[config.mk]
export PLATFORM = ihp-sg13g2
export DESIGN_NAME = fetch_unit_flat
export DESIGN_NICKNAME = d
export VERILOG_FILES = /design/src/rtl/fetch_unit_pkg.sv /design/src/rtl/fetch_unit_if.sv /design/src/rtl/fetch_unit_predecode.sv /design/src/rtl/fetch_unit.sv /design/src/flat_wrapper.sv
export SDC_FILE = /design/constraint.sdc
export NUM_CORES = 1
export LEC_CHECK = 0
export ABC_AREA = 0
export BUFFER_PORTS_ARGS = -buffer_cell sg13g2_buf_2
export CORE_MARGIN = 22
export CORE_UTILIZATION = 31
export DETAILED_ROUTE_END_ITERATION = 8
export GPL_TIMING_DRIVEN = 1
export SYNTH_ARGS = -nofsm -noshare
export SYNTH_HDL_FRONTEND = slang
export SYNTH_SLANG_ARGS = --single-unit
[constraint.sdc]
create_clock -name in_clk -period 2.32 [get_ports in_clk]
set_input_delay 0.232 -clock in_clk [delete_from_list [all_inputs] [get_ports in_clk]]
set_output_delay 0.232 -clock in_clk [all_outputs]
set_load 0.02 [all_outputs]
[src/rtl/fetch_unit_pkg.sv]
// Shared types, FSM state codes and predecode match tables for the fetch stage.
// The match masks/values are identical to the encodings used by decode.
package fetch_unit_pkg;

   localparam int INSNBITS_SIZE = 32;
   localparam int GPR_SIZE      = 64;
   localparam int IMM26_W       = 26;

   typedef logic [INSNBITS_SIZE-1:0] insn_t;
   typedef logic [GPR_SIZE-1:0]      gpr_t;

   // Fetch FSM state codes, kept as plain constants so legacy tools can read them.
   typedef logic [1:0] fetch_state_t;
   localparam fetch_state_t FS_RUN           = 2'd0;
   localparam fetch_state_t FS_WAIT_REDIRECT = 2'd1;
   localparam fetch_state_t FS_HALTED        = 2'd2;

   // B / BL: opcode in bits [31:26], imm26 below.
   localparam insn_t UNCOND_MASK = 32'hFC00_0000;
   localparam insn_t B_VAL       = 32'h1400_0000;
   localparam insn_t BL_VAL      = 32'h9400_0000;

   // BR / BLR / RET: everything fixed except Rn in bits [9:5].
   localparam insn_t INDIRECT_MASK = 32'hFFFF_FC1F;
   localparam insn_t BR_VAL        = 32'hD61F_0000;
   localparam insn_t BLR_VAL       = 32'hD63F_0000;
   localparam insn_t RET_VAL       = 32'hD65F_0000;

   // HLT: imm16 in bits [20:5] is ignored.
   localparam insn_t HLT_MASK = 32'hFFE0_001F;
   localparam insn_t HLT_VAL  = 32'hD440_0000;

   // Match tables walked by the predecoder; entry 0 is the rightmost element.
   localparam int N_UNCOND   = 2;
   localparam int N_INDIRECT = 3;
   localparam logic [N_UNCOND-1:0][INSNBITS_SIZE-1:0]   UNCOND_VALS   = {BL_VAL, B_VAL};
   localparam logic [N_INDIRECT-1:0][INSNBITS_SIZE-1:0] INDIRECT_VALS = {RET_VAL, BLR_VAL, BR_VAL};

   // True when the masked instruction equals the given encoding.
   function automatic logic insn_match(input insn_t insn, input insn_t mask, input insn_t val);
      return (insn & mask) == val;
   endfunction

endpackage

[src/rtl/fetch_unit_if.sv]
// Instruction-memory request/response bus plus the fetch-to-dispatch handoff.
// master = fetch unit, slave = instruction memory / dispatch side.
interface fetch_unit_if #(
   parameter int IADDR_W = 64
);
   import fetch_unit_pkg::*;

   logic               out_imem_req;
   logic [IADDR_W-1:0] out_imem_addr;
   insn_t              in_imem_rdata;
   insn_t              out_fetch_insnbits;
   logic               out_fetch_done;
   gpr_t               out_fetch_branch_PC;

   modport master (
      output out_imem_req,
      output out_imem_addr,
      input  in_imem_rdata,
      output out_fetch_insnbits,
      output out_fetch_done,
      output out_fetch_branch_PC
   );

   modport slave (
      input  out_imem_req,
      input  out_imem_addr,
      output in_imem_rdata,
      input  out_fetch_insnbits,
      input  out_fetch_done,
      input  out_fetch_branch_PC
   );

endinterface

[src/rtl/fetch_unit_predecode.sv]
// Combinational predecode of a delivered word: flags control-flow classes that
// change fetch direction and computes the direct-branch target.
module fetch_unit_predecode
   import fetch_unit_pkg::*;
(
   input  insn_t i_insnbits,
   input  gpr_t  i_pc,
   output logic  o_is_uncond,
   output logic  o_is_indirect,
   output logic  o_is_halt,
   output gpr_t  o_taken_target
);

   logic [N_UNCOND-1:0]   w_uncond_hit;
   logic [N_INDIRECT-1:0] w_indirect_hit;
   gpr_t                  w_offset;

   genvar gi;
   generate
      // One comparator per direct unconditional branch encoding (B, BL).
      for (gi = 0; gi < N_UNCOND; gi++) begin : g_uncond
         assign w_uncond_hit[gi] = insn_match(i_insnbits, UNCOND_MASK, UNCOND_VALS[gi]);
      end
      // One comparator per register-indirect branch encoding (BR, BLR, RET).
      for (gi = 0; gi < N_INDIRECT; gi++) begin : g_indirect
         assign w_indirect_hit[gi] = insn_match(i_insnbits, INDIRECT_MASK, INDIRECT_VALS[gi]);
      end
   endgenerate

   assign o_is_uncond   = |w_uncond_hit;
   assign o_is_indirect = |w_indirect_hit;
   assign o_is_halt     = insn_match(i_insnbits, HLT_MASK, HLT_VAL);

   // Word offset: sign-extended imm26 scaled by 4; the add wraps modulo 2^64.
   assign w_offset = {{(GPR_SIZE-IMM26_W-2){i_insnbits[IMM26_W-1]}},
                      i_insnbits[IMM26_W-1:0], 2'b00};
   assign o_taken_target = i_pc + w_offset;

endmodule

[src/rtl/fetch_unit.sv]
// Instruction fetch stage: owns the PC, issues at most one request per cycle to a
// 1-cycle-latency imem, holds one word in a skid buffer under backpressure, and
// redirects itself on B/BL, stops on HLT and waits on BR/BLR/RET for commit.
module fetch_unit
   import fetch_unit_pkg::*;
#(
   parameter gpr_t RESET_PC = '0,
   parameter int   IADDR_W  = 64
)(
   input  logic         in_clk,
   input  logic         in_rst,
   input  logic         in_stall,
   input  logic         in_redirect_valid,
   input  gpr_t         in_redirect_PC,
   fetch_unit_if.master bus,
   output logic         out_halted
);

   // Architectural fetch state.
   fetch_state_t r_state;
   gpr_t         r_fetch_pc;

   // The single outstanding imem request.
   logic         r_inflight_valid;
   gpr_t         r_inflight_pc;
   logic         r_inflight_squash;

   // One-entry skid buffer for a response that arrives while stalled.
   logic         r_skid_valid;
   insn_t        r_skid_insn;
   gpr_t         r_skid_pc;

   // Registered dispatch outputs.
   logic         r_fetch_done;
   insn_t        r_fetch_insnbits;
   gpr_t         r_fetch_branch_PC;
   logic         r_halted;

   // Next-state values.
   fetch_state_t w_state_next;
   gpr_t         w_fetch_pc_next;
   logic         w_inflight_valid_next;
   gpr_t         w_inflight_pc_next;
   logic         w_inflight_squash_next;
   logic         w_skid_valid_next;
   insn_t        w_skid_insn_next;
   gpr_t         w_skid_pc_next;
   insn_t        w_fetch_insnbits_next;
   gpr_t         w_fetch_branch_PC_next;

   // Issue / response / delivery decisions.
   logic         w_issue;
   logic         w_resp_live;
   logic         w_can_deliver;
   logic         w_dlv_skid;
   logic         w_dlv_resp;
   logic         w_deliver;
   logic         w_skid_capture;
   insn_t        w_dlv_insn;
   gpr_t         w_dlv_pc;

   // Predecode of the word being delivered this cycle.
   logic         w_pd_uncond;
   logic         w_pd_indirect;
   logic         w_pd_halt;
   gpr_t         w_pd_target;
   logic         w_dlv_uncond;
   logic         w_dlv_indirect;
   logic         w_dlv_halt;
   logic         w_dlv_turns;

   // A request goes out only in RUN and only when nothing overrides the PC this cycle.
   assign w_issue = (r_state == FS_RUN) & ~in_stall & ~in_redirect_valid & ~in_rst;

   // A response is usable unless its request was issued down a path we have left.
   assign w_resp_live   = r_inflight_valid & ~r_inflight_squash;
   assign w_can_deliver = ~in_redirect_valid & ~in_stall;

   // The skid word is older than any live response, so it goes first. Both cannot
   // be pending at once because nothing issues during a stall.
   assign w_dlv_skid     = w_can_deliver & r_skid_valid;
   assign w_dlv_resp     = w_can_deliver & ~r_skid_valid & w_resp_live;
   assign w_deliver      = w_dlv_skid | w_dlv_resp;
   assign w_skid_capture = ~in_redirect_valid & in_stall & w_resp_live;

   assign w_dlv_insn = r_skid_valid ? r_skid_insn : bus.in_imem_rdata;
   assign w_dlv_pc   = r_skid_valid ? r_skid_pc   : r_inflight_pc;

   fetch_unit_predecode u_predecode (
      .i_insnbits     (w_dlv_insn),
      .i_pc           (w_dlv_pc),
      .o_is_uncond    (w_pd_uncond),
      .o_is_indirect  (w_pd_indirect),
      .o_is_halt      (w_pd_halt),
      .o_taken_target (w_pd_target)
   );

   assign w_dlv_uncond   = w_deliver & w_pd_uncond;
   assign w_dlv_indirect = w_deliver & w_pd_indirect;
   assign w_dlv_halt     = w_deliver & w_pd_halt;
   // Any of these makes the sequential request issued alongside it wrong-path.
   assign w_dlv_turns    = w_dlv_uncond | w_dlv_indirect | w_dlv_halt;

   // Next-state selection: redirect overrides everything except reset.
   always_comb begin
      w_state_next           = r_state;
      w_fetch_pc_next        = r_fetch_pc;
      w_inflight_valid_next  = w_issue;
      w_inflight_pc_next     = r_fetch_pc;
      w_inflight_squash_next = w_issue & w_dlv_turns;
      w_skid_valid_next      = r_skid_valid;
      w_skid_insn_next       = r_skid_insn;
      w_skid_pc_next         = r_skid_pc;
      w_fetch_insnbits_next  = r_fetch_insnbits;
      w_fetch_branch_PC_next = r_fetch_branch_PC;

      if (in_redirect_valid) begin
         // HLT or an indirect wait may have been wrong-path, so resume from any state.
         w_state_next           = FS_RUN;
         w_fetch_pc_next        = in_redirect_PC;
         w_inflight_valid_next  = 1'b0;
         w_inflight_squash_next = 1'b0;
         w_skid_valid_next      = 1'b0;
      end else begin
         if (w_dlv_halt) begin
            w_state_next = FS_HALTED;
         end else if (w_dlv_indirect) begin
            w_state_next = FS_WAIT_REDIRECT;
         end

         // A taken B/BL retargets the PC; the request issued this cycle is squashed above.
         if (w_dlv_uncond) begin
            w_fetch_pc_next = w_pd_target;
         end else if (w_issue) begin
            w_fetch_pc_next = r_fetch_pc + 64'd4;
         end

         if (w_skid_capture) begin
            w_skid_valid_next = 1'b1;
            w_skid_insn_next  = bus.in_imem_rdata;
            w_skid_pc_next    = r_inflight_pc;
         end else if (w_dlv_skid) begin
            w_skid_valid_next = 1'b0;
         end

         if (w_deliver) begin
            w_fetch_insnbits_next  = w_dlv_insn;
            w_fetch_branch_PC_next = w_dlv_pc;
         end
      end
   end

   // State and output registers with synchronous reset.
   always_ff @(posedge in_clk) begin
      if (in_rst) begin
         r_state           <= FS_RUN;
         r_fetch_pc        <= RESET_PC;
         r_inflight_valid  <= 1'b0;
         r_inflight_pc     <= '0;
         r_inflight_squash <= 1'b0;
         r_skid_valid      <= 1'b0;
         r_skid_insn       <= '0;
         r_skid_pc         <= '0;
         r_fetch_done      <= 1'b0;
         r_fetch_insnbits  <= '0;
         r_fetch_branch_PC <= '0;
         r_halted          <= 1'b0;
      end else begin
         r_state           <= w_state_next;
         r_fetch_pc        <= w_fetch_pc_next;
         r_inflight_valid  <= w_inflight_valid_next;
         r_inflight_pc     <= w_inflight_pc_next;
         r_inflight_squash <= w_inflight_squash_next;
         r_skid_valid      <= w_skid_valid_next;
         r_skid_insn       <= w_skid_insn_next;
         r_skid_pc         <= w_skid_pc_next;
         r_fetch_done      <= w_deliver;
         r_fetch_insnbits  <= w_fetch_insnbits_next;
         r_fetch_branch_PC <= w_fetch_branch_PC_next;
         r_halted          <= (w_state_next == FS_HALTED);
      end
   end

   assign bus.out_imem_req        = w_issue;
   assign bus.out_imem_addr       = r_fetch_pc[IADDR_W-1:0];
   assign bus.out_fetch_done      = r_fetch_done;
   assign bus.out_fetch_insnbits  = r_fetch_insnbits;
   assign bus.out_fetch_branch_PC = r_fetch_branch_PC;
   assign out_halted              = r_halted;

endmodule

[src/flat_wrapper.sv]
// flat-port wrapper written by rule: the top's interface ports become plain ports
module fetch_unit_flat import fetch_unit_pkg::*;
#(
   parameter gpr_t RESET_PC = '0,
   parameter int   IADDR_W  = 64
)
  (in_clk, in_rst, in_stall, in_redirect_valid, in_redirect_PC, out_halted, bus_out_imem_req, bus_out_imem_addr, bus_in_imem_rdata, bus_out_fetch_insnbits, bus_out_fetch_done, bus_out_fetch_branch_PC);
  fetch_unit_if #(.IADDR_W(IADDR_W)) bus_i ();
  input  logic in_clk;
  input  logic in_rst;
  input  logic in_stall;
  input  logic in_redirect_valid;
  input  gpr_t in_redirect_PC;
  output logic out_halted;
  output wire logic [$bits(bus_i.out_imem_req)-1:0] bus_out_imem_req;
  output wire logic [$bits(bus_i.out_imem_addr)-1:0] bus_out_imem_addr;
  input wire logic [$bits(bus_i.in_imem_rdata)-1:0] bus_in_imem_rdata;
  output wire logic [$bits(bus_i.out_fetch_insnbits)-1:0] bus_out_fetch_insnbits;
  output wire logic [$bits(bus_i.out_fetch_done)-1:0] bus_out_fetch_done;
  output wire logic [$bits(bus_i.out_fetch_branch_PC)-1:0] bus_out_fetch_branch_PC;
  assign bus_out_imem_req = bus_i.out_imem_req;
  assign bus_out_imem_addr = bus_i.out_imem_addr;
  assign bus_i.in_imem_rdata = bus_in_imem_rdata;
  assign bus_out_fetch_insnbits = bus_i.out_fetch_insnbits;
  assign bus_out_fetch_done = bus_i.out_fetch_done;
  assign bus_out_fetch_branch_PC = bus_i.out_fetch_branch_PC;
  fetch_unit #(.RESET_PC(RESET_PC), .IADDR_W(IADDR_W)) u_core (.in_clk(in_clk), .in_rst(in_rst), .in_stall(in_stall), .in_redirect_valid(in_redirect_valid), .in_redirect_PC(in_redirect_PC), .bus(bus_i), .out_halted(out_halted));
endmodule
==> results of run 1 <==
-- metal layers --
metal / share of wire [%] / track usage, %
Metal4: 3.7 / 0.103
Metal2: 48 / 20.8
Metal5: 0.28 / 0.0620
Metal3: 48 / 16.1
-- repair_timing --
action                                  in CTS  in global routing
endpoints found under the setup margin      38                 49
pin swaps                                   34                 58
setup buffers                               23                 11
gates resized for setup                     46                 67
gates cloned                                 0                  0
-- flip-flops by register name, summed over array words and instances, names as in the netlist --
register	cells
u_core.out_halted	1
u_core.bus.out_fetch_insnbits	32
u_core.bus.out_imem_addr	64
u_core.r_inflight_squash	1
u_core.bus.out_fetch_branch_PC	64
u_core.r_inflight_valid	1
u_core.bus.out_fetch_done	1
u_core.r_skid_pc	64
u_core.r_skid_valid	1
u_core.r_inflight_pc	64
u_core.r_skid_insn	32
u_core.r_state	2
-- stage by stage --
| step | total power [mW] | TNS, ns | utilization (%) |
|---|---|---|---|
| floorplan | 8.90 | 0 | - |
| global placement | 9.52 | -1.88 | 36.1 |
| detailed placement | 9.53 | -3.31 | 36.1 |
| CTS | 15.0 | -0.197 | 38.5 |
| global route | 15.4 | -4.53 | 38.9 |
| finish | 15.0 | -0.600 | 38.9 |
-- kinds of logic after synthesis --
group	synth area share (%)
flops	41.6
xor+xnor	5.80
simple gates	25.5
buf+inv	8.64
compound gates	14.3
mux	4.14
other cells	0.0188
-- cell usage after synthesis (66+ instances only) --
master	instances	share of area (%)
nor2_1	345	6.5
dfrbpq_1	327	42
nand2_1	311	5.9
a21oi_1	298	7.0
buf_1	269	5.1
o21ai_1	137	3.2
nor3_1	122	2.9
xnor2_1	91	3.4
mux2_1	88	4.1
nor2b_1	88	2.1
and2_1	66	1.6
buf_2	66	1.6
-- worst min-delay path: cells and delay by family --
family,cells,cell delay [ns]
simple gates,1,0.03
buf+inv,1,0.06
compound gates,1,0.05
-- path summary, 6_finish.rpt --
check / endpoint / depth (start not counted)
min: u_core.r_skid_insn[26] / 3
max: u_core.bus.out_imem_addr[53] / 18
min reg2reg: u_core.r_inflight_pc[0] / 1
max reg2reg: u_core.bus.out_imem_addr[53] / 18
-- power groups by stage --
| stage | Combinational (mW) | Sequential [mW] | Clock [mW] |
|---|---|---|---|
| after global placement | 1.51 | 8.01 | 0 |
| after detailed placement | 1.52 | 8.01 | 0 |
| after CTS | 1.55 | 7.95 | 5.47 |
| after global routing | 1.75 | 7.96 | 5.69 |
| after floorplan | 0.901 | 8.00 | 0 |
| final | 1.60 | 7.95 | 5.42 |
-- cell type report --
class	count	area [µm²]
inverter	51	292
clock buffer	57	2590
clock inverter	1	5.44
timing repair buffer	865	7380
fill	8036	75700
sequential	327	16000
multi-input combinational	1967	19500
tie	327	2370
==> flow_metrics.tcl, run 1 <==
set metrics [dict create \
    crit_arrival_ns 2.58 \
    violations "setup timing" \
    peakVddDrop_uv 11100 \
    ys_seq_elements 327 \
    clock.fmax_mhz 416 \
    seq_power_share_pct 53.1 \
    cp_max_fo 8 \
    drt_wl_total_um 114000 \
    maxCapViolations 0 \
    start_util_pct 31.1 \
    hp-class "primary input to flip-flop" \
    drive_above_1_share_pct 14.1 \
    drv_fanout 0 \
    cp.required_ns 2.50 \
    layout.nets 3689 \
    cp_slowest_cell "dfrbpq_2" \
    critical-path-max-stage-delay_ns 0.20 \
    synth-seq-area-share_pct 41.6 \
    synth_area_um2 38600 \
    clkPwrFrac_pct 36.2 \
    port_buffers 262 \
    grt_pass1_vias 21162 \
    vias_per_cell 5.83 \
    powerDensity_nw_per_um2 311 \
    fin_area_um2 48100 \
    leakage_nw 4930 \
    clk_path_buf_depth 3 \
    cts_tree "built" \
    setup_violations 17 \
    status "complete, but fails checks" \
    die_h_um 397 \
    switching_share_pct 19.6 \
    clk_pin_slew_worst_paths_ns 0.03 \
    cts_sinks 327 \
    track_usage_pct 9.17 \
    mostFrequentLayoutCell "buf_1" \
    cp_num_buf_inv 5 \
    stdcell_count 3595 \
    vias 20951 \
    grt_max_degree 9 \
    grt_pass1_wl_um 164000 \
    pre_cts_slack_ns -0.196 \
    rows 93 \
    synthCells 2704 \
    clock-root-buffer "buf_16" \
    routabilityCongestion 0.562 \
    place_inst 3505 \
    hold_buffers 0 \
    switching_power_mw 2.93 \
    drtIter0Drc 1403 \
    clk_latency_ns 0.30 \
    mostFrequentLayoutCells "buf_1, buf_2, nor2_1" \
    ant_nets 0 \
    grt-ovfl-total 0 \
    start_kind "flip-flop" \
    htree_levels 3 \
    p_comb_share_pct 10.7 \
    syn_to_final_growth_pct 24.9 \
    drv_slew 0 \
    min_period_ns 2.40 \
    rsz0062_at_grt "yes" \
    routedWlPerCell_um 31.8 \
    intPower_mw 12.0 \
    whs_ns 0.114 \
    yosysWarnings 1 \
    place_area_um2 44800 \
    hp-start "bus_in_imem_rdata[26]" \
    cpMostUsedCell "buf_16" \
    diodes 0 \
    slew_headroom_pct 78.3 \
    wl_metal4_um 4220 \
    design.die.area_um2 157000 \
    core_um2 124000 \
    cpLargestDelayFamily "simple AND/OR/NAND/NOR gates" \
    hpwlAfterDp_um 94500 \
    r2r-start "u_core.r_skid_valid" \
    cp_cell_sequence "buf_8 > buf_16 > buf_16 > mux2_1 > nor4_2 > and2_2 > buf_1 > nor2b_2 > nand3b_1 > nor3_1 > a21oi_1 > o21ai_1 > buf_2 > a21oi_2 > a22oi_1 > xor2_1 > a221oi_1 > and2_1" \
    ios 263 \
    max_slew.worst_pin.slew_ns 0.544 \
    die_w_um 397 \
    syn_area_per_cell_um2 14.3 \
    wl_metal2_um 54700 \
    fin_ws_ns -0.0831 \
    worstSetupEndpointType "flip-flop" \
    tapCellCount 0 \
    antenna_found_initial 0 \
    dr_wl_metal3_um 55100 \
    hold_viol_final 0 \
    skew_ns 0.0101 \
    synthFlopType "dfrbpq_1" \
    path_class "flip-flop to flip-flop" \
    drc 0 \
    worstSetupStartpoint "u_core.r_skid_valid" \
    drtPass1Iterations 5 \
    synthDistinctLibCells 37 \
    fin_crit_sh_pct 104 \
    cts_made_buffers 50 \
    rrSetupSlack_ns -0.08 \
]
Power figures use the tool's default switching activity.
==> inputs of run 2 (changes only) <==
- SKIP_CTS_REPAIR_TIMING: not set -> 1
- TNS_END_PERCENT: not set -> 5
==> run 2 against run 1 <==
  * The run still ends with setup timing unresolved
  * Wire length is essentially flat
  * Global-route usage is essentially flat
  * Via count is essentially flat
  * Combinational power is essentially flat
  * Worst setup slack gained 0.00055 ns
  * Power is essentially flat
  * Core utilization shrank 0.22 points
  * Worst hold slack gained 0.0011 ns
  * Sequential share of layout area grew 0.19 points
  * Fmax is essentially flat
==> flow_metrics.tcl, run 2 (same netlist as run 1, synthesis figures left out) <==
set metrics [dict create \
    status "complete, but fails checks" \
    violations "setup timing" \
    fin_crit_sh_pct 104 \
    syn_to_final_growth_pct 24.2 \
    peakVddDrop_uv 11100 \
    diodes 0 \
    rsz0062_at_grt "yes" \
    grt_max_degree 9 \
    rrSetupSlack_ns -0.08 \
    max_slew.worst_pin.slew_ns 0.528 \
    mostFrequentLayoutCells "buf_1, nor2_1, buf_2" \
    pre_cts_slack_ns -0.196 \
    mostFrequentLayoutCell "buf_1" \
    design.die.area_um2 157000 \
    start_kind "flip-flop" \
    grt_pass1_wl_um 163000 \
    ant_nets 0 \
    hold_end "u_core.r_skid_insn[26]" \
    path_class "flip-flop to flip-flop" \
    drt_wl_total_um 114000 \
    place_area_um2 44800 \
    die_h_um 397 \
    core_um2 124000 \
    slew_headroom_pct 78.9 \
    hold_viol_final 0 \
    clk_path_buf_depth 3 \
    layout.nets 3672 \
    cts_sinks 327 \
    port_buffers 262 \
    hp-class "primary input to flip-flop" \
    drc 0 \
    fill_cells 8057 \
    min_period_ns 2.40 \
    vias_per_cell 5.86 \
    tns_ns -0.740 \
    use_metal2_pct 20.7 \
    cts_made_buffers 50 \
    skew_ns 0.0108 \
    start_util_pct 31.1 \
    maxCapViolations 0 \
    drtPass1Iterations 5 \
    track_usage_pct 9.14 \
    r2r-start "u_core.r_skid_valid" \
    die_w_um 397 \
    ios 263 \
    final_util_pct 38.6 \
    routabilityCongestion 0.562 \
    grtUsagemetal4_pct 0.103 \
    setup_violations 20 \
    whs_ns 0.115 \
    hp-start "bus_in_imem_rdata[26]" \
    cp_max_fo 8 \
    leakage_nw 4940 \
    fin_ws_ns -0.0826 \
    grt_pass1_vias 21069 \
    top_usage_layer "Metal2" \
    clk_pin_slew_worst_paths_ns 0.03 \
    clk_latency_ns 0.30 \
    antenna_found_initial 0 \
    tapCellCount 0 \
    drive_above_1_share_pct 13.4 \
    rows 93 \
    hpwlAfterDp_um 94500 \
    r2r_end "u_core.bus.out_imem_addr[61]" \
    powerDensity_nw_per_um2 313 \
    cp.required_ns 2.49 \
    worstSetupEndpointType "flip-flop" \
    drv_slew 0 \
    drtIter0Drc 1465 \
    use_metal3_pct 16.1 \
    fin_area_um2 47900 \
    clock-root-buffer "buf_16" \
    grt-ovfl-total 0 \
    cts_tree "built" \
    clock.fmax_mhz 416 \
    min_path_cells 3 \
    reg2regPathDepth 18 \
    routedWlPerCell_um 32.0 \
    htree_levels 3 \
    drv_fanout 0 \
    crit_arrival_ns 2.58 \
    vias 20955 \
]
run 2: changes by cell type in the layout (fill, tap and decap cells not counted), sizes merged:
cell,delta
buf,-17
run 2: area by class of cell:
cell class	count	area [µm²]	area share (%)
Sequential cell	327	16000	33.5
Multi-Input combinational cell	1967	19400	40.5
Clock inverter	1	5.44	0.0114
Clock buffer	57	2590	5.40
Inverter	51	281	0.588
Tie cell	327	2370	4.96
Timing Repair Buffer	848	7210	15.1
run 2: how the worst max path moves through the flow:
stage                              from                            to  slack, ns  cells after the start
floorplan           u_core.r_skid_valid  u_core.bus.out_imem_addr[57]       0.03                     17
global placement    u_core.r_skid_valid  u_core.bus.out_imem_addr[34]      -0.15                     18
detailed placement  u_core.r_skid_valid  u_core.bus.out_imem_addr[34]      -0.20                     18
CTS                 u_core.r_skid_valid  u_core.bus.out_imem_addr[34]      -0.22                     18
global route        u_core.r_skid_valid  u_core.bus.out_imem_addr[51]      -0.19                     18
finish              u_core.r_skid_valid  u_core.bus.out_imem_addr[61]      -0.08                     18
run 2: power breakdown:
group | total (mW) | switching, mW | internal, mW
clock network | 5.43 | 1.85 | 3.57
registers | 7.95 | 0.114 | 7.84
logic | 1.59 | 0.969 | 0.617
total | 15.0 | 2.93 | 12.0
run 2: metal layers:
metal	wire [µm]	vias up
Metal4	4340	16
Metal5	368	-
Metal2	54600	9535
Metal3	55100	684
Metal1	-	10720
run 2: worst max-delay path: stages, from the launching register on:
cell and delay [ns]:
dfrbpq_2 0.20, buf_8 0.10, inv_2 0.10, buf_4 0.15
mux2_1 0.18, a221oi_1 0.13, and2_1 0.13, o21ai_1 0.07
a21o_2 0.19, buf_1 0.09, nand2_2 0.03, buf_2 0.08
a21oi_2 0.07, a221oi_1 0.20, buf_1 0.13, mux2_1 0.19
xor2_1 0.11, a22oi_1 0.09, nor2_1 0.04
run 2: metrics by stage:
| stage | power, mW | std cells |
|---|---|---|
| after floorplan | 8.90 | 3030 |
| after global placement | 9.52 | 3505 |
| after detailed placement | 9.53 | 3505 |
| after CTS | 14.9 | 3563 |
| after global routing | 15.4 | 3578 |
| final | 15.0 | 3578 |
